## src/rtl/maxnet_pkg.sv

```systemverilog
// Shared types and constants for the MaxNet sequencing controller.
// The state encoding is plain 3-bit binary so older tooling can decode it.
package maxnet_pkg;

    localparam int unsigned N_DEFAULT = 4;

    typedef logic [2:0] state_t;

    localparam state_t StIdle = 3'd0;
    localparam state_t StLoad = 3'd1;
    localparam state_t StInit = 3'd2;
    localparam state_t StCalc = 3'd3;
    localparam state_t StDone = 3'd4;

    // Index width that stays legal for a single-neuron build.
    function automatic int unsigned idx_width(input int unsigned n);
        return (n > 1) ? $clog2(n) : 1;
    endfunction

endpackage

```

## src/rtl/maxnet_winner_enc.sv

```systemverilog
// Combinational survivor encoder: classifies the positive-flag vector and reports
// whether at most one / exactly one neuron is still positive, plus its index.
module maxnet_winner_enc
    import maxnet_pkg::*;
#(
    parameter int unsigned N = N_DEFAULT,
    localparam int unsigned IDX_W = idx_width(N)
) (
    input  logic [N-1:0]     flags,
    output logic             le_one,
    output logic             one,
    output logic [IDX_W-1:0] idx
);

    localparam int unsigned CNT_W = $clog2(N + 1);

    logic [CNT_W-1:0] cnt;

    always_comb begin
        cnt = '0;
        idx = '0;
        for (int i = 0; i < N; i++) begin
            cnt = cnt + CNT_W'(flags[i]);
        end
        // Scan downward so the lowest set bit wins; only meaningful when one bit is set.
        for (int i = N - 1; i >= 0; i--) begin
            if (flags[i]) begin
                idx = IDX_W'(i);
            end
        end
    end

    assign le_one = (cnt <= CNT_W'(1));
    assign one    = (cnt == CNT_W'(1));

endmodule

```

## src/rtl/maxnet_controller.sv

```systemverilog
// MaxNet sequencing FSM: load memory, seed neuron registers, iterate inhibition
// until at most one neuron stays positive. Optional iteration cap: MAXNET_TIMEOUT_EN.
module maxnet_controller
    import maxnet_pkg::*;
#(
    parameter int unsigned N        = N_DEFAULT,
    parameter int unsigned CALC_LAT = 1,
    parameter int unsigned ITER_W   = 8,
    parameter int unsigned MAX_ITER = 200,
    localparam int unsigned IDX_W   = idx_width(N)
) (
    input  logic              clk,
    input  logic              rst,
    input  logic              start,
    input  logic [N-1:0]      pos_flags,
    output logic              mem_ld,
    output logic              init_sel,
    output logic              reg_ld,
    output logic              busy,
    output logic              done,
    output logic              winner_vld,
    output logic [IDX_W-1:0]  winner_idx,
    output logic [ITER_W-1:0] iter_cnt,
    output logic              timeout
);

    localparam int unsigned WAIT_W = (CALC_LAT > 1) ? $clog2(CALC_LAT) : 1;

    state_t            state_q, state_d;
    logic [WAIT_W-1:0] wait_q, wait_d;
    logic [ITER_W-1:0] iter_q, iter_d;
    logic              wvld_q, wvld_d;
    logic [IDX_W-1:0]  widx_q, widx_d;
    logic              eval;
    logic              step;
    logic              at_cap;
    logic              le_one;
    logic              one;
    logic [IDX_W-1:0]  idx;

    maxnet_winner_enc #(
        .N (N)
    ) u_winner_enc (
        .flags  (pos_flags),
        .le_one (le_one),
        .one    (one),
        .idx    (idx)
    );

    assign eval   = (wait_q == WAIT_W'(CALC_LAT - 1));
    assign at_cap = (iter_q == ITER_W'(MAX_ITER));

`ifdef MAXNET_TIMEOUT_EN
    logic tmo_q, tmo_d;
`else
    logic unused_at_cap;
    assign unused_at_cap = at_cap;
`endif

    always_comb begin
        state_d = state_q;
        wait_d  = wait_q;
        iter_d  = iter_q;
        wvld_d  = wvld_q;
        widx_d  = widx_q;
        step    = 1'b0;
`ifdef MAXNET_TIMEOUT_EN
        tmo_d   = tmo_q;
`endif
        case (state_q)
            StIdle: begin
                if (start) begin
                    state_d = StLoad;
                    wvld_d  = 1'b0;
                    widx_d  = '0;
`ifdef MAXNET_TIMEOUT_EN
                    tmo_d   = 1'b0;
`endif
                end
            end
            StLoad: state_d = StInit;
            StInit: begin
                state_d = StCalc;
                iter_d  = '0;
                wait_d  = '0;
            end
            StCalc: begin
                if (!eval) begin
                    wait_d = wait_q + WAIT_W'(1);
                end else if (le_one) begin
                    state_d = StDone;
                    wvld_d  = one;
                    widx_d  = idx;
`ifdef MAXNET_TIMEOUT_EN
                end else if (at_cap) begin
                    state_d = StDone;
                    wvld_d  = 1'b0;
                    tmo_d   = 1'b1;
`endif
                end else begin
                    step   = 1'b1;
                    wait_d = '0;
                    if (iter_q != '1) begin
                        iter_d = iter_q + ITER_W'(1);
                    end
                end
            end
            StDone: begin
                if (!start) begin
                    state_d = StIdle;
                end
            end
            default: state_d = StIdle;
        endcase
    end

    always_ff @(posedge clk or posedge rst) begin
        if (rst) begin
            state_q <= StIdle;
            wait_q  <= '0;
            iter_q  <= '0;
            wvld_q  <= 1'b0;
            widx_q  <= '0;
`ifdef MAXNET_TIMEOUT_EN
            tmo_q   <= 1'b0;
`endif
        end else begin
            state_q <= state_d;
            wait_q  <= wait_d;
            iter_q  <= iter_d;
            wvld_q  <= wvld_d;
            widx_q  <= widx_d;
`ifdef MAXNET_TIMEOUT_EN
            tmo_q   <= tmo_d;
`endif
        end
    end

    always_comb begin
        mem_ld   = (state_q == StLoad);
        init_sel = (state_q == StInit);
        reg_ld   = (state_q == StInit) | step;
        busy     = (state_q == StLoad) | (state_q == StInit) | (state_q == StCalc);
        done     = (state_q == StDone);
    end

    assign winner_vld = wvld_q;
    assign winner_idx = widx_q;
    assign iter_cnt   = iter_q;
`ifdef MAXNET_TIMEOUT_EN
    assign timeout = tmo_q;
`else
    assign timeout = 1'b0;
`endif

endmodule

```

## config.mk

```make
export PLATFORM = asap7
export DESIGN_NAME = maxnet_controller
export DESIGN_NICKNAME = d
export VERILOG_FILES = /design/src/rtl/maxnet_pkg.sv /design/src/rtl/maxnet_winner_enc.sv /design/src/rtl/maxnet_controller.sv
export SDC_FILE = /design/constraint.sdc
export NUM_CORES = 1
export LEC_CHECK = 0
export ABC_AREA = 1
export CAP_MARGIN = 20
export CORE_ASPECT_RATIO = 1.1
export CORE_MARGIN = 1.2
export CORE_UTILIZATION = 30
export CORNER = TC
export DETAILED_ROUTE_END_ITERATION = 10
export DONT_BUFFER_PORTS = 1
export GPL_TIMING_DRIVEN = 1
export HOLD_SLACK_MARGIN = 2.0
export PLACE_DENSITY = 0.43
export RECOVER_POWER = 50
export SETUP_SLACK_MARGIN = 15.0
export SLEW_MARGIN = 5
export SYNTH_ARGS = -nofsm -noshare
export SYNTH_HDL_FRONTEND = slang
export SYNTH_HIERARCHICAL = 1
export SYNTH_MINIMUM_KEEP_SIZE = 0
export SYNTH_SLANG_ARGS = --single-unit
```

## constraint.sdc

```tcl
# times in ps, capacitances in fF
create_clock -name clk -period 735 [get_ports clk]
set_input_delay 0 -clock clk [delete_from_list [all_inputs] [get_ports clk]]
set_output_delay 0 -clock clk [all_outputs]
set_load 0.5 [all_outputs]
```

==> results.sh, run 1 <==
export IMPL_outcome="finished clean"
export IMPL_clk_latency_ps=42
export IMPL_avgSynthCellArea_um2=0.1246
export IMPL_cap_violations=0
export IMPL_drtIter0Drc=39
export IMPL_crit_path_start_kind="flip-flop"
export IMPL_cts_setup_buffers=0
export IMPL_power_density_mw_per_mm2=5912
export IMPL_routed_wl_um=302
export IMPL_period_minus_slack_ps=259.8
export IMPL_yosys_warnings=33
export IMPL_grt_total_usage_pct=4.133
export IMPL_synth_area_um2=16.58
export IMPL_drive_gt1_share_pct=28.30
export IMPL_postRouteAntennaNets=0
export IMPL_p_leak_uw=0.01308
export IMPL_final_common_cell="NAND2x1"
export IMPL_synthesis_instances=133
export IMPL_die_area_um2=96.73
export IMPL_holdCritStartpoint="pos_flags[0]"
export IMPL_grt_max_degree=15
export IMPL_hp_class="input port to flip-flop"
export IMPL_period_share_pct=35.35
export IMPL_wire_per_inst_um=1.405
export IMPL_rrSetupSlack_ps=475
export IMPL_start_util_pct=31.24
export IMPL_finalNetCount=168
export IMPL_ys_ff_latch=14
export IMPL_root_buffer="BUFx2"
export IMPL_regToRegStartpoint="state_q[2]"
export IMPL_drc=0
export IMPL_clkTransAtPathRegs_ps=26
export IMPL_grtUsagem3_pct=8.559
export IMPL_gr_usage_m4_pct=1.754
export IMPL_drt_first_pass_iters=2
export IMPL_vias=1072
export IMPL_grt_pass1_vias=1055
export IMPL_path_class="flip-flop to flip-flop"
export IMPL_io_pins=24
export IMPL_cts_tree="done"
export IMPL_use_m2_pct=8.146
export IMPL_rsz0062_at_grt="false"
export IMPL_htreeDepth=1
export IMPL_tightest_slew_ps=81.31
export IMPL_numCtsBuffers=3
export IMPL_path_max_fanout=8
export IMPL_regToRegEndpoint="winner_idx[1]"
export IMPL_areaGrowthSynthToFinish_pct=18.21
export IMPL_rr_worst_depth=7
export IMPL_portBuffers=0
export IMPL_grt_pass1_wl_um=499
export IMPL_clk_path_buf_depth=2
export IMPL_synth_seq_area_share_pct=32.01
export IMPL_totalNegativeSetupSlack_ps=0
export IMPL_die_width_um=9.487
export IMPL_whs_ps=2.942
export IMPL_coreArea_um2=53.07
export IMPL_cts_resized=0
export IMPL_max_freq_mhz=3849
export IMPL_peakVddDrop_mv=1.051
export IMPL_grt_overflow_total=0
export IMPL_ys_types=28
export IMPL_maxSlewHeadroom_pct=74.59
export IMPL_gp_congestion=0.4896
export IMPL_cp_required_ps=763
export IMPL_arrival_ps=287
export IMPL_setup_viol=0
export IMPL_min_to="winner_idx[0]"
export IMPL_grt_busiest_layer="M3"
export IMPL_layout_common_cells="21 x NAND2x1, 19 x INVx1, 18 x BUFx2"
export IMPL_min_path_cells=5
export IMPL_rows=28
export IMPL_end_kind="flip-flop"
export IMPL_cts_sinks=14
export IMPL_die_y_um=10.20
export IMPL_skew_ps=2.805
export IMPL_viasPerCell=4.986
export IMPL_antennaDiodeCount=0
export IMPL_fillCellCount=295
export IMPL_final_max_slew_viol_count=0
export IMPL_hold_viol=0
export IMPL_dp_final_hpwl_um=239.1
==> through the flow <==
| stage | cells | total power [µW] | instance area [µm²] | util, % | setup WS (ps) |
|---|---|---|---|---|---|
| after floorplan | 146 | 100.7 | 17.15 | - | 494.9 |
| after global placement | 197 | 104.3 | 18.30 | 34.48 | 472.5 |
| after detailed placement | 197 | 104.2 | 18.30 | 34.48 | 472.5 |
| after CTS | 215 | 117.9 | 19.61 | 36.95 | 474.5 |
| after global routing | 215 | 122.4 | 19.60 | 36.92 | 463.0 |
| final | 215 | 115.8 | 19.60 | 36.92 | 475.2 |
==> synthesized netlist by cell type, drive strengths merged <==
master | count | area [µm²]
AND2 | 5 | 0.5540
AND4 | 1 | 0.1021
TIEHI | 1 | 0.04374
XOR2 | 1 | 0.1604
AND3 | 3 | 0.2624
INV | 24 | 1.210
DFFASRHQN | 14 | 5.307
OAI21 | 17 | 1.983
NOR2 | 17 | 1.895
OA21 | 5 | 0.5103
AO32 | 1 | 0.1166
BUF | 5 | 0.4811
NAND2 | 24 | 2.274
XNOR2 | 1 | 0.1604
TIELO | 1 | 0.04374
AOI21 | 4 | 0.4666
AO21 | 5 | 0.4374
OR3 | 1 | 0.08748
NOR3 | 2 | 0.3208
NAND3 | 1 | 0.1604
==> routing by layer <==
layer	part of all wire, %	routed length [µm]
M7	0	0
M5	5.6	17
M6	0	0
M3	48	146
M2	37	111
M4	8.6	26
==> state kept, by name, indices dropped and copies added (netlist names) <==
signal	flops
iter_cnt	8
state_q	3
winner_idx	2
winner_vld	1
==> worst max path at each step <==
stage	cells past startpoint	to	startpoint
after global placement	7	winner_idx[0]	state_q[2]
after detailed placement	7	winner_vld	state_q[2]
after global routing	7	winner_vld	state_q[2]
final	7	winner_idx[1]	state_q[2]
after floorplan	7	winner_idx[0]	state_q[2]
after CTS	7	winner_vld	state_q[2]
==> report_power, final <==
group | leakage, µW | internal (µW) | total [µW] | switching (µW)
clock network | 0.000205 | 4.25 | 11.6 | 7.31
logic | 0.0108 | 23.1 | 70.3 | 47.2
registers | 0.00208 | 24.7 | 34.0 | 9.31
==> layout make-up <==
type                    instances  area, µm²  area share, %
inverters                      24      1.196          6.101
tie cells                      15     0.6561          3.348
well taps                      56      1.633          8.333
clock buffers                   3     0.2187          1.116
flip-flops and latches         14      5.307          27.08
repair buffers                 15      1.094          5.580
multi-input cells              88      9.492          48.44
==> cell families (layout without fill, tap and decap cells) <==
| family | count (synthesis) | after routing | share of synthesized area, % |
|---|---|---|---|
| AOI/OAI and AO/OA | 32 | 32 | 21.20 |
| xor gates and xnor gates | 2 | 2 | 1.935 |
| buffers and inverters | 29 | 42 | 10.20 |
| DFF | 14 | 14 | 32.01 |
| other | 2 | 15 | 0.5277 |
| and+or+nand+nor | 54 | 54 | 34.12 |
==> what timing repair did <==
action / in CTS / in global routing
endpoints found under the setup margin: 0 / 0
hold buffers: 15 / 0
endpoints found under the hold margin: 19 / 0
==> worst max-delay path: stages (launching register included) <==
cell and delay, ps:
DFFASRHQNx1 88, INVx3 20, NOR2x2 19, NAND2x2 35, NOR2x1 25, NOR2x1 24, NAND2x2 17, OAI21x1 15
Power figures use the tool's default switching activity.
==> inputs of run 2 (changes only) <==
--- a/config.mk
+++ b/config.mk
@@ -5,7 +5,7 @@
 export SDC_FILE = /design/constraint.sdc
 export NUM_CORES = 1
 export LEC_CHECK = 0
-export ABC_AREA = 1
+export ABC_AREA = 0
 export CAP_MARGIN = 20
 export CORE_ASPECT_RATIO = 1.1
 export CORE_MARGIN = 1.2
@@ -15,7 +15,7 @@
 export DONT_BUFFER_PORTS = 1
 export GPL_TIMING_DRIVEN = 1
 export HOLD_SLACK_MARGIN = 2.0
-export PLACE_DENSITY = 0.43
+export PLACE_DENSITY = 0.45
 export RECOVER_POWER = 50
 export SETUP_SLACK_MARGIN = 15.0
 export SLEW_MARGIN = 5
==> constraint.sdc (replaced) <==
# times in ps, capacitances in fF
create_clock -name clk -period 220 [get_ports clk]
set_input_delay 0 -clock clk [delete_from_list [all_inputs] [get_ports clk]]
set_output_delay 0 -clock clk [all_outputs]
set_load 0.5 [all_outputs]
==> run 2 against run 1 <==
The run now ends with setup timing unresolved. Combinational power grew to 3.1 times the previous value. Register-to-register slack lost 500 ps. Utilization grew 4.7 points. Flip-flop and latch count is the same. Power grew to 3.1 times the previous value. Synthesized cell count shrank 21%. Clock-buffer cell count is the same. Global-route usage grew 0.50 points. Critical path depth shrank 3. Clock skew shrank 0.25 ps. Worst setup slack lost 500 ps. Sequential share of layout area grew 2.6 points. Critical endpoint is now iter_cnt[1]. Largest cell class unchanged.
==> results.sh, run 2 <==
export IMPL_grt_overflow_total=0
export IMPL_coreArea_um2=43.01
export IMPL_power_frac_seq_pct=28.4
export IMPL_skew_ps=2.553
export IMPL_cp_endpoint="iter_cnt[1]"
export IMPL_ys_types=33
export IMPL_synth_seq_area_share_pct=38.48
export IMPL_p_total_uw=357.0
export IMPL_final_util_pct=41.59
export IMPL_wire_per_inst_um=1.570
export IMPL_rr_worst_depth=4
export IMPL_max_freq_mhz=4070
export IMPL_path_class="flip-flop to flip-flop"
export IMPL_viasPerCell=5.606
export IMPL_drtIter0Drc=7
export IMPL_gp_congestion=0.4920
export IMPL_rows=25
export IMPL_die_width_um=8.864
export IMPL_clkTransAtPathRegs_ps=25
export IMPL_maxSlewHeadroom_pct=80.19
export IMPL_grt_max_degree=15
export IMPL_dp_cells=175
export IMPL_startpoint="iter_cnt[0]"
export IMPL_grt_pass1_wl_um=497
export IMPL_ys_ff_latch=14
export IMPL_period_minus_slack_ps=245.7
export IMPL_final_common_cell="INVx1"
export IMPL_regToRegStartpoint="iter_cnt[0]"
export IMPL_instances_no_fill=193
export IMPL_regToRegEndpoint="iter_cnt[1]"
export IMPL_synth_top_cell_by_area="DFFASRHQNx1"
export IMPL_peakVddDrop_mv=3.174
export IMPL_drt_first_pass_iters=2
export IMPL_avgSynthCellArea_um2=0.1314
export IMPL_cap_violations=0
export IMPL_violations="setup timing"
export IMPL_cp_required_ps=246
export IMPL_synth_most_common_cell="INVx1"
export IMPL_cts_sinks=14
export IMPL_synthesis_instances=105
export IMPL_drc=0
export IMPL_switching_share_pct=41.47
export IMPL_rsz0062_at_grt="true"
export IMPL_synth_area_um2=13.79
export IMPL_clk_latency_ps=42
export IMPL_hold_viol=0
export IMPL_period_share_pct=111.7
export IMPL_synth_top_cell_area_share_pct=38.48
export IMPL_start_util_pct=32.07
export IMPL_arrival_ps=271
export IMPL_synth_area_leaders="DFFASRHQNx1 38%, INVx1 5.4%, NOR2x1 5.1%, AO221x2 4.7%, AO21x1 4.4%"
export IMPL_root_buffer="BUFx2"
export IMPL_tightest_slew_ps=63.39
export IMPL_hp_class="input port to flip-flop"
export IMPL_synth_ff_type="DFFASRHQNx1"
export IMPL_grt_total_usage_pct=4.630
export IMPL_setup_viol=7
export IMPL_setup_ws_ps=-25.69
export IMPL_areaGrowthSynthToFinish_pct=29.70
export IMPL_power_density_mw_per_mm2=19950
export IMPL_htreeDepth=1
export IMPL_antennaDiodeCount=0
export IMPL_yosys_warnings=33
export IMPL_path_max_fanout=6
export IMPL_dp_final_hpwl_um=239.2
export IMPL_intPower_uw=208.9
export IMPL_yosys_top_cells_count="17 x INVx1, 14 x DFFASRHQNx1, 8 x NOR2x1"
export IMPL_final_max_slew_viol_count=0
export IMPL_async_flop_share_pct=100.0
export IMPL_combPwrFrac_pct=61.1
export IMPL_p_switching_uw=148.0
export IMPL_routed_wl_um=303
export IMPL_largest_reg_flops=8
export IMPL_p_leak_uw=0.01253
export IMPL_die_y_um=9.510
export IMPL_postRouteAntennaNets=0
export IMPL_vias=1082
export IMPL_cts_tree="done"
export IMPL_drive_gt1_share_pct=35.66
export IMPL_rrSetupSlack_ps=-26
export IMPL_end_kind="flip-flop"
export IMPL_outcome="finished, violations left"
export IMPL_die_area_um2=84.30
export IMPL_portBuffers=0
export IMPL_numCtsBuffers=3
export IMPL_clk_path_buf_depth=2
export IMPL_io_pins=24
export IMPL_layout_common_cells="17 x INVx1, 15 x BUFx2, 14 x DFFASRHQNx1, 14 x TIEHIx1, 13 x BUFx3"
export IMPL_crit_path_start_kind="flip-flop"
export IMPL_p_clk_share_pct=10.6
export IMPL_finalNetCount=152
export IMPL_grt_pass1_vias=1077
[run 2: cell types whose count changed in the layout (fill, tap and decap cells not counted), sizes merged, moves of 5 or more]
cell   before  now
OAI21      17    4
BUF        18   30
OR4         0    5
NAND2      24    1
NOR2       17    8
[run 2: area by class of cell]
| cell class | count | area (µm²) |
|---|---|---|
| Fill cell | 242 | 25.12 |
| Multi-Input combinational cell | 64 | 6.955 |
| Sequential cell | 14 | 5.307 |
| Timing Repair Buffer | 27 | 2.304 |
| Tap cell | 50 | 1.458 |
| Inverter | 20 | 0.9914 |
| Tie cell | 15 | 0.6561 |
| Clock buffer | 3 | 0.2187 |
[run 2: cell families (layout without fill, tap and decap cells)]
| group | Yosys count | after routing | share of synthesized area (%) |
|---|---|---|---|
| flip-flops | 14 | 14 | 38.48 |
| XOR/XNOR | 1 | 1 | 1.268 |
| AND/OR/NAND/NOR | 36 | 36 | 25.05 |
| AO/OA/AOI/OAI | 26 | 26 | 22.73 |
| adder cells (fa/ha/maj) | 1 | 1 | 0.9514 |
| other | 2 | 15 | 0.6342 |
| buffers and inverters | 25 | 50 | 10.89 |
[run 2: worst min path at each step]
stage	startpoint	endpoint	depth (start not counted)	slack [ps]
after global placement	start	state_q[2]	1	9
final	pos_flags[3]	iter_cnt[6]	4	2
after floorplan	rst	iter_cnt[0]	1	8
after global routing	pos_flags[2]	winner_vld	4	3
after detailed placement	start	state_q[2]	1	9
after CTS	pos_flags[3]	iter_cnt[6]	4	2
[run 2: power groups by stage]
stage | clock [µW] | sequential, µW | combinational, µW
final | 37.7 | 101 | 218
after global routing | 41.1 | 103 | 231
after CTS | 38.9 | 101 | 217
after detailed placement | 0 | 108 | 189
after global placement | 0 | 108 | 189
after floorplan | 0 | 110 | 142
[run 2: per-layer routing]
layer / vias up / global-route usage (%) / routed length (µm)
M1: 431 / - / -
M2: 599 / 8.979 / 114
M3: 39 / 9.977 / 155
M4: 13 / 1.420 / 20
M5: 0 / 2.045 / 14
M6: 0 / 0 / 0
M7: - / 0 / 0
[run 2: worst max-delay path: stages (launching register included)]
cell         delay [ps]
DFFASRHQNx1          65
OR4x1                54
OR4x1                44
OAI21x1              28
AO221x2              38
[run 2: repair_timing]
| action | CTS | global route |
|---|---|---|
| hold buffers | 12 | 0 |
| resized for setup | 3 | 0 |
| endpoints found under the setup margin | 12 | 11 |
| setup buffers | 2 | 1 |
| hold endpoints to repair | 19 | 0 |
| pin swaps | 4 | 2 |
[run 2: per-stage QoR]
stage               setup slack (ps)  cell area (µm²)  TNS [ps]  hold slack [ps]
detailed placement            -21.22            16.36    -126.5            8.965
global route                  -32.34            17.89    -196.7            3.090
global placement              -16.44            16.36    -96.47            8.747
CTS                           -24.63            17.80    -140.0            2.083
finish                        -25.69            17.89    -149.7            2.309
floorplan                     -35.50            14.36    -198.1            7.611
==> inputs of run 3 (changes only) <==
--- a/config.mk
+++ b/config.mk
@@ -18,6 +18,7 @@
 export PLACE_DENSITY = 0.45
 export RECOVER_POWER = 50
 export SETUP_SLACK_MARGIN = 15.0
+export SKIP_LAST_GASP = 1
 export SLEW_MARGIN = 5
 export SYNTH_ARGS = -nofsm -noshare
 export SYNTH_HDL_FRONTEND = slang
==> constraint.sdc (replaced) <==
# times in ps, capacitances in fF
create_clock -name clk -period 220 [get_ports clk]
set_input_delay 11 -clock clk [delete_from_list [all_inputs] [get_ports clk]]
set_output_delay 11 -clock clk [all_outputs]
set_load 0.5 [all_outputs]
==> run 3 against run 2 <==
The run still ends with setup timing unresolved. Power rose by 11%. Non-clock buffer count fell by 3. Register-to-register slack better by 3 ps. Via count is 0.28% higher. Die area unchanged. Utilization rose by 0.95 points. Critical path depth is the same. Critical path type unchanged.
==> results.sh, run 3 (synthesis gave the netlist of run 2 again) <==
export IMPL_die_y_um=9.510
export IMPL_whs_ps=3.995
export IMPL_path_cells="OR4x1 > OR4x1 > OAI21x1 > AO221x2"
export IMPL_violations="setup timing"
export IMPL_power_density_mw_per_mm2=21680
export IMPL_period_share_pct=110.4
export IMPL_die_width_um=8.864
export IMPL_path_class="flip-flop to flip-flop"
export IMPL_vias=1085
export IMPL_gp_congestion=0.4935
export IMPL_peakVddDrop_mv=3.434
export IMPL_combPwrFrac_pct=60.9
export IMPL_cts_sinks=14
export IMPL_p_leak_uw=0.01321
export IMPL_drt_first_pass_iters=2
export IMPL_largest_reg_flops=8
export IMPL_grt_max_degree=15
export IMPL_drc=0
export IMPL_rows=25
export IMPL_htreeDepth=1
export IMPL_intPower_uw=242.5
export IMPL_cp_required_ps=246
export IMPL_critPathSlowestCell="DFFASRHQNx1"
export IMPL_drtIter0Drc=29
export IMPL_path_max_fanout=6
export IMPL_totalNegativeSetupSlack_ps=-127.2
export IMPL_clk_latency_ps=42
export IMPL_rrSetupSlack_ps=-23
export IMPL_outcome="finished, violations left"
export IMPL_maxSlewHeadroom_pct=80.38
export IMPL_final_max_slew_viol_count=0
export IMPL_final_common_cell="INVx1"
export IMPL_hp_class="input port to flip-flop"
export IMPL_clkTransAtPathRegs_ps=27
export IMPL_period_minus_slack_ps=242.8
export IMPL_antennaDiodeCount=0
export IMPL_routed_wl_um=302
export IMPL_slowest_delay_ps=65
export IMPL_end_kind="flip-flop"
export IMPL_setup_ws_ps=-22.85
export IMPL_grt_pass1_vias=1073
export IMPL_coreArea_um2=43.01
export IMPL_grt_overflow_total=0
export IMPL_max_freq_mhz=4118
export IMPL_crit_family="simple AND/OR/NAND/NOR gates"
export IMPL_die_area_um2=84.30
export IMPL_rsz0062_at_grt="true"
export IMPL_fillCellCount=241
export IMPL_tightest_slew_ps=62.80
export IMPL_crit_path_start_kind="flip-flop"
export IMPL_numCtsBuffers=3
export IMPL_setup_viol=7
export IMPL_arrival_ps=269
export IMPL_cap_violations=0
export IMPL_areaGrowthSynthToFinish_pct=32.66
export IMPL_layout_common_cells="17 x INVx1, 14 x DFFASRHQNx1, 14 x TIEHIx1"
export IMPL_start_util_pct=32.07
export IMPL_viasPerCell=5.681
export IMPL_wire_per_inst_um=1.581
export IMPL_critPathBufInv=0
export IMPL_p_switching_uw=154.2
export IMPL_p_clk_share_pct=13.7
export IMPL_io_pins=24
export IMPL_grt_pass1_wl_um=498
export IMPL_grt_total_usage_pct=4.639
export IMPL_skew_ps=2.759
export IMPL_crit_top_cell="OR4x1"
export IMPL_switching_share_pct=38.87
export IMPL_root_buffer="BUFx2"
export IMPL_cts_tree="done"
export IMPL_finalNetCount=149
export IMPL_postRouteAntennaNets=0
export IMPL_hold_viol=0
export IMPL_portBuffers=0
export IMPL_clk_path_buf_depth=2
export IMPL_dp_final_hpwl_um=236.2
export IMPL_drive_gt1_share_pct=35.46
export IMPL_power_frac_seq_pct=25.5
-- run 3: final timing paths --
kind                         startpoint             to  cells after the start
max reg2reg                 iter_cnt[2]    iter_cnt[5]                      4
max                         iter_cnt[2]    iter_cnt[5]                      4
min                        pos_flags[1]  winner_idx[0]                      4
min in group asynchronous           rst    iter_cnt[3]                      4
min reg2reg                 iter_cnt[6]    iter_cnt[6]                      1
max in group asynchronous           rst    iter_cnt[7]                      4
-- run 3: power groups by stage --
stage | clock, µW | combinational (µW) | sequential, µW
floorplan | 0 | 142 | 110
global placement | 0 | 189 | 108
detailed placement | 0 | 189 | 108
CTS | 55.9 | 218 | 101
global route | 58.2 | 255 | 102
finish | 54.2 | 241 | 101
-- run 3: worst register-to-register path: stages, from the launching register on --
cell and delay [ps]:
DFFASRHQNx1 65, OR4x1 53, OR4x1 45, OAI21x1 27, AO221x2 38
-- run 3: per-stage QoR --
stage	instance area, µm²	std cells	setup slack, ps	util [%]	power, µW
after floorplan	14.36	118	-35.50	-	251.7
after global placement	16.36	175	-16.42	38.03	297.0
after detailed placement	16.36	175	-21.16	38.03	296.5
after CTS	17.80	189	-24.23	41.39	375.4
after global routing	18.30	191	-32.65	42.54	415.8
final	18.30	191	-22.85	42.54	396.6
-- run 3: timing repair --
action	4_1_cts	5_1_grt
setup buffers	2	2
setup endpoints to repair	14	16
pin swaps	8	1
resized for setup	4	7
gates cloned	0	0
hold endpoints to repair	19	0
hold buffers	8	0
-- run 3: area by class of cell --
type | count | area, µm² | share of cell area, %
clock buffers | 4 | 0.3937 | 2.151
multi-input cells | 64 | 7.130 | 38.96
tie cells | 15 | 0.6561 | 3.586
repair buffers | 24 | 2.362 | 12.91
inverters | 20 | 0.9914 | 5.418
well taps | 50 | 1.458 | 7.968
flip-flops and latches | 14 | 5.307 | 29.00
-- run 3: per-layer routing --
layer  GRT usage (%)  up-vias  routed length (µm)
M7                 0        -                   0
M6                 0        0                   0
M5             1.892        0                  13
M4             1.371       13                  21
M3             10.36       40                 157
M2             8.760      606                 110
M1                 -      426                   -
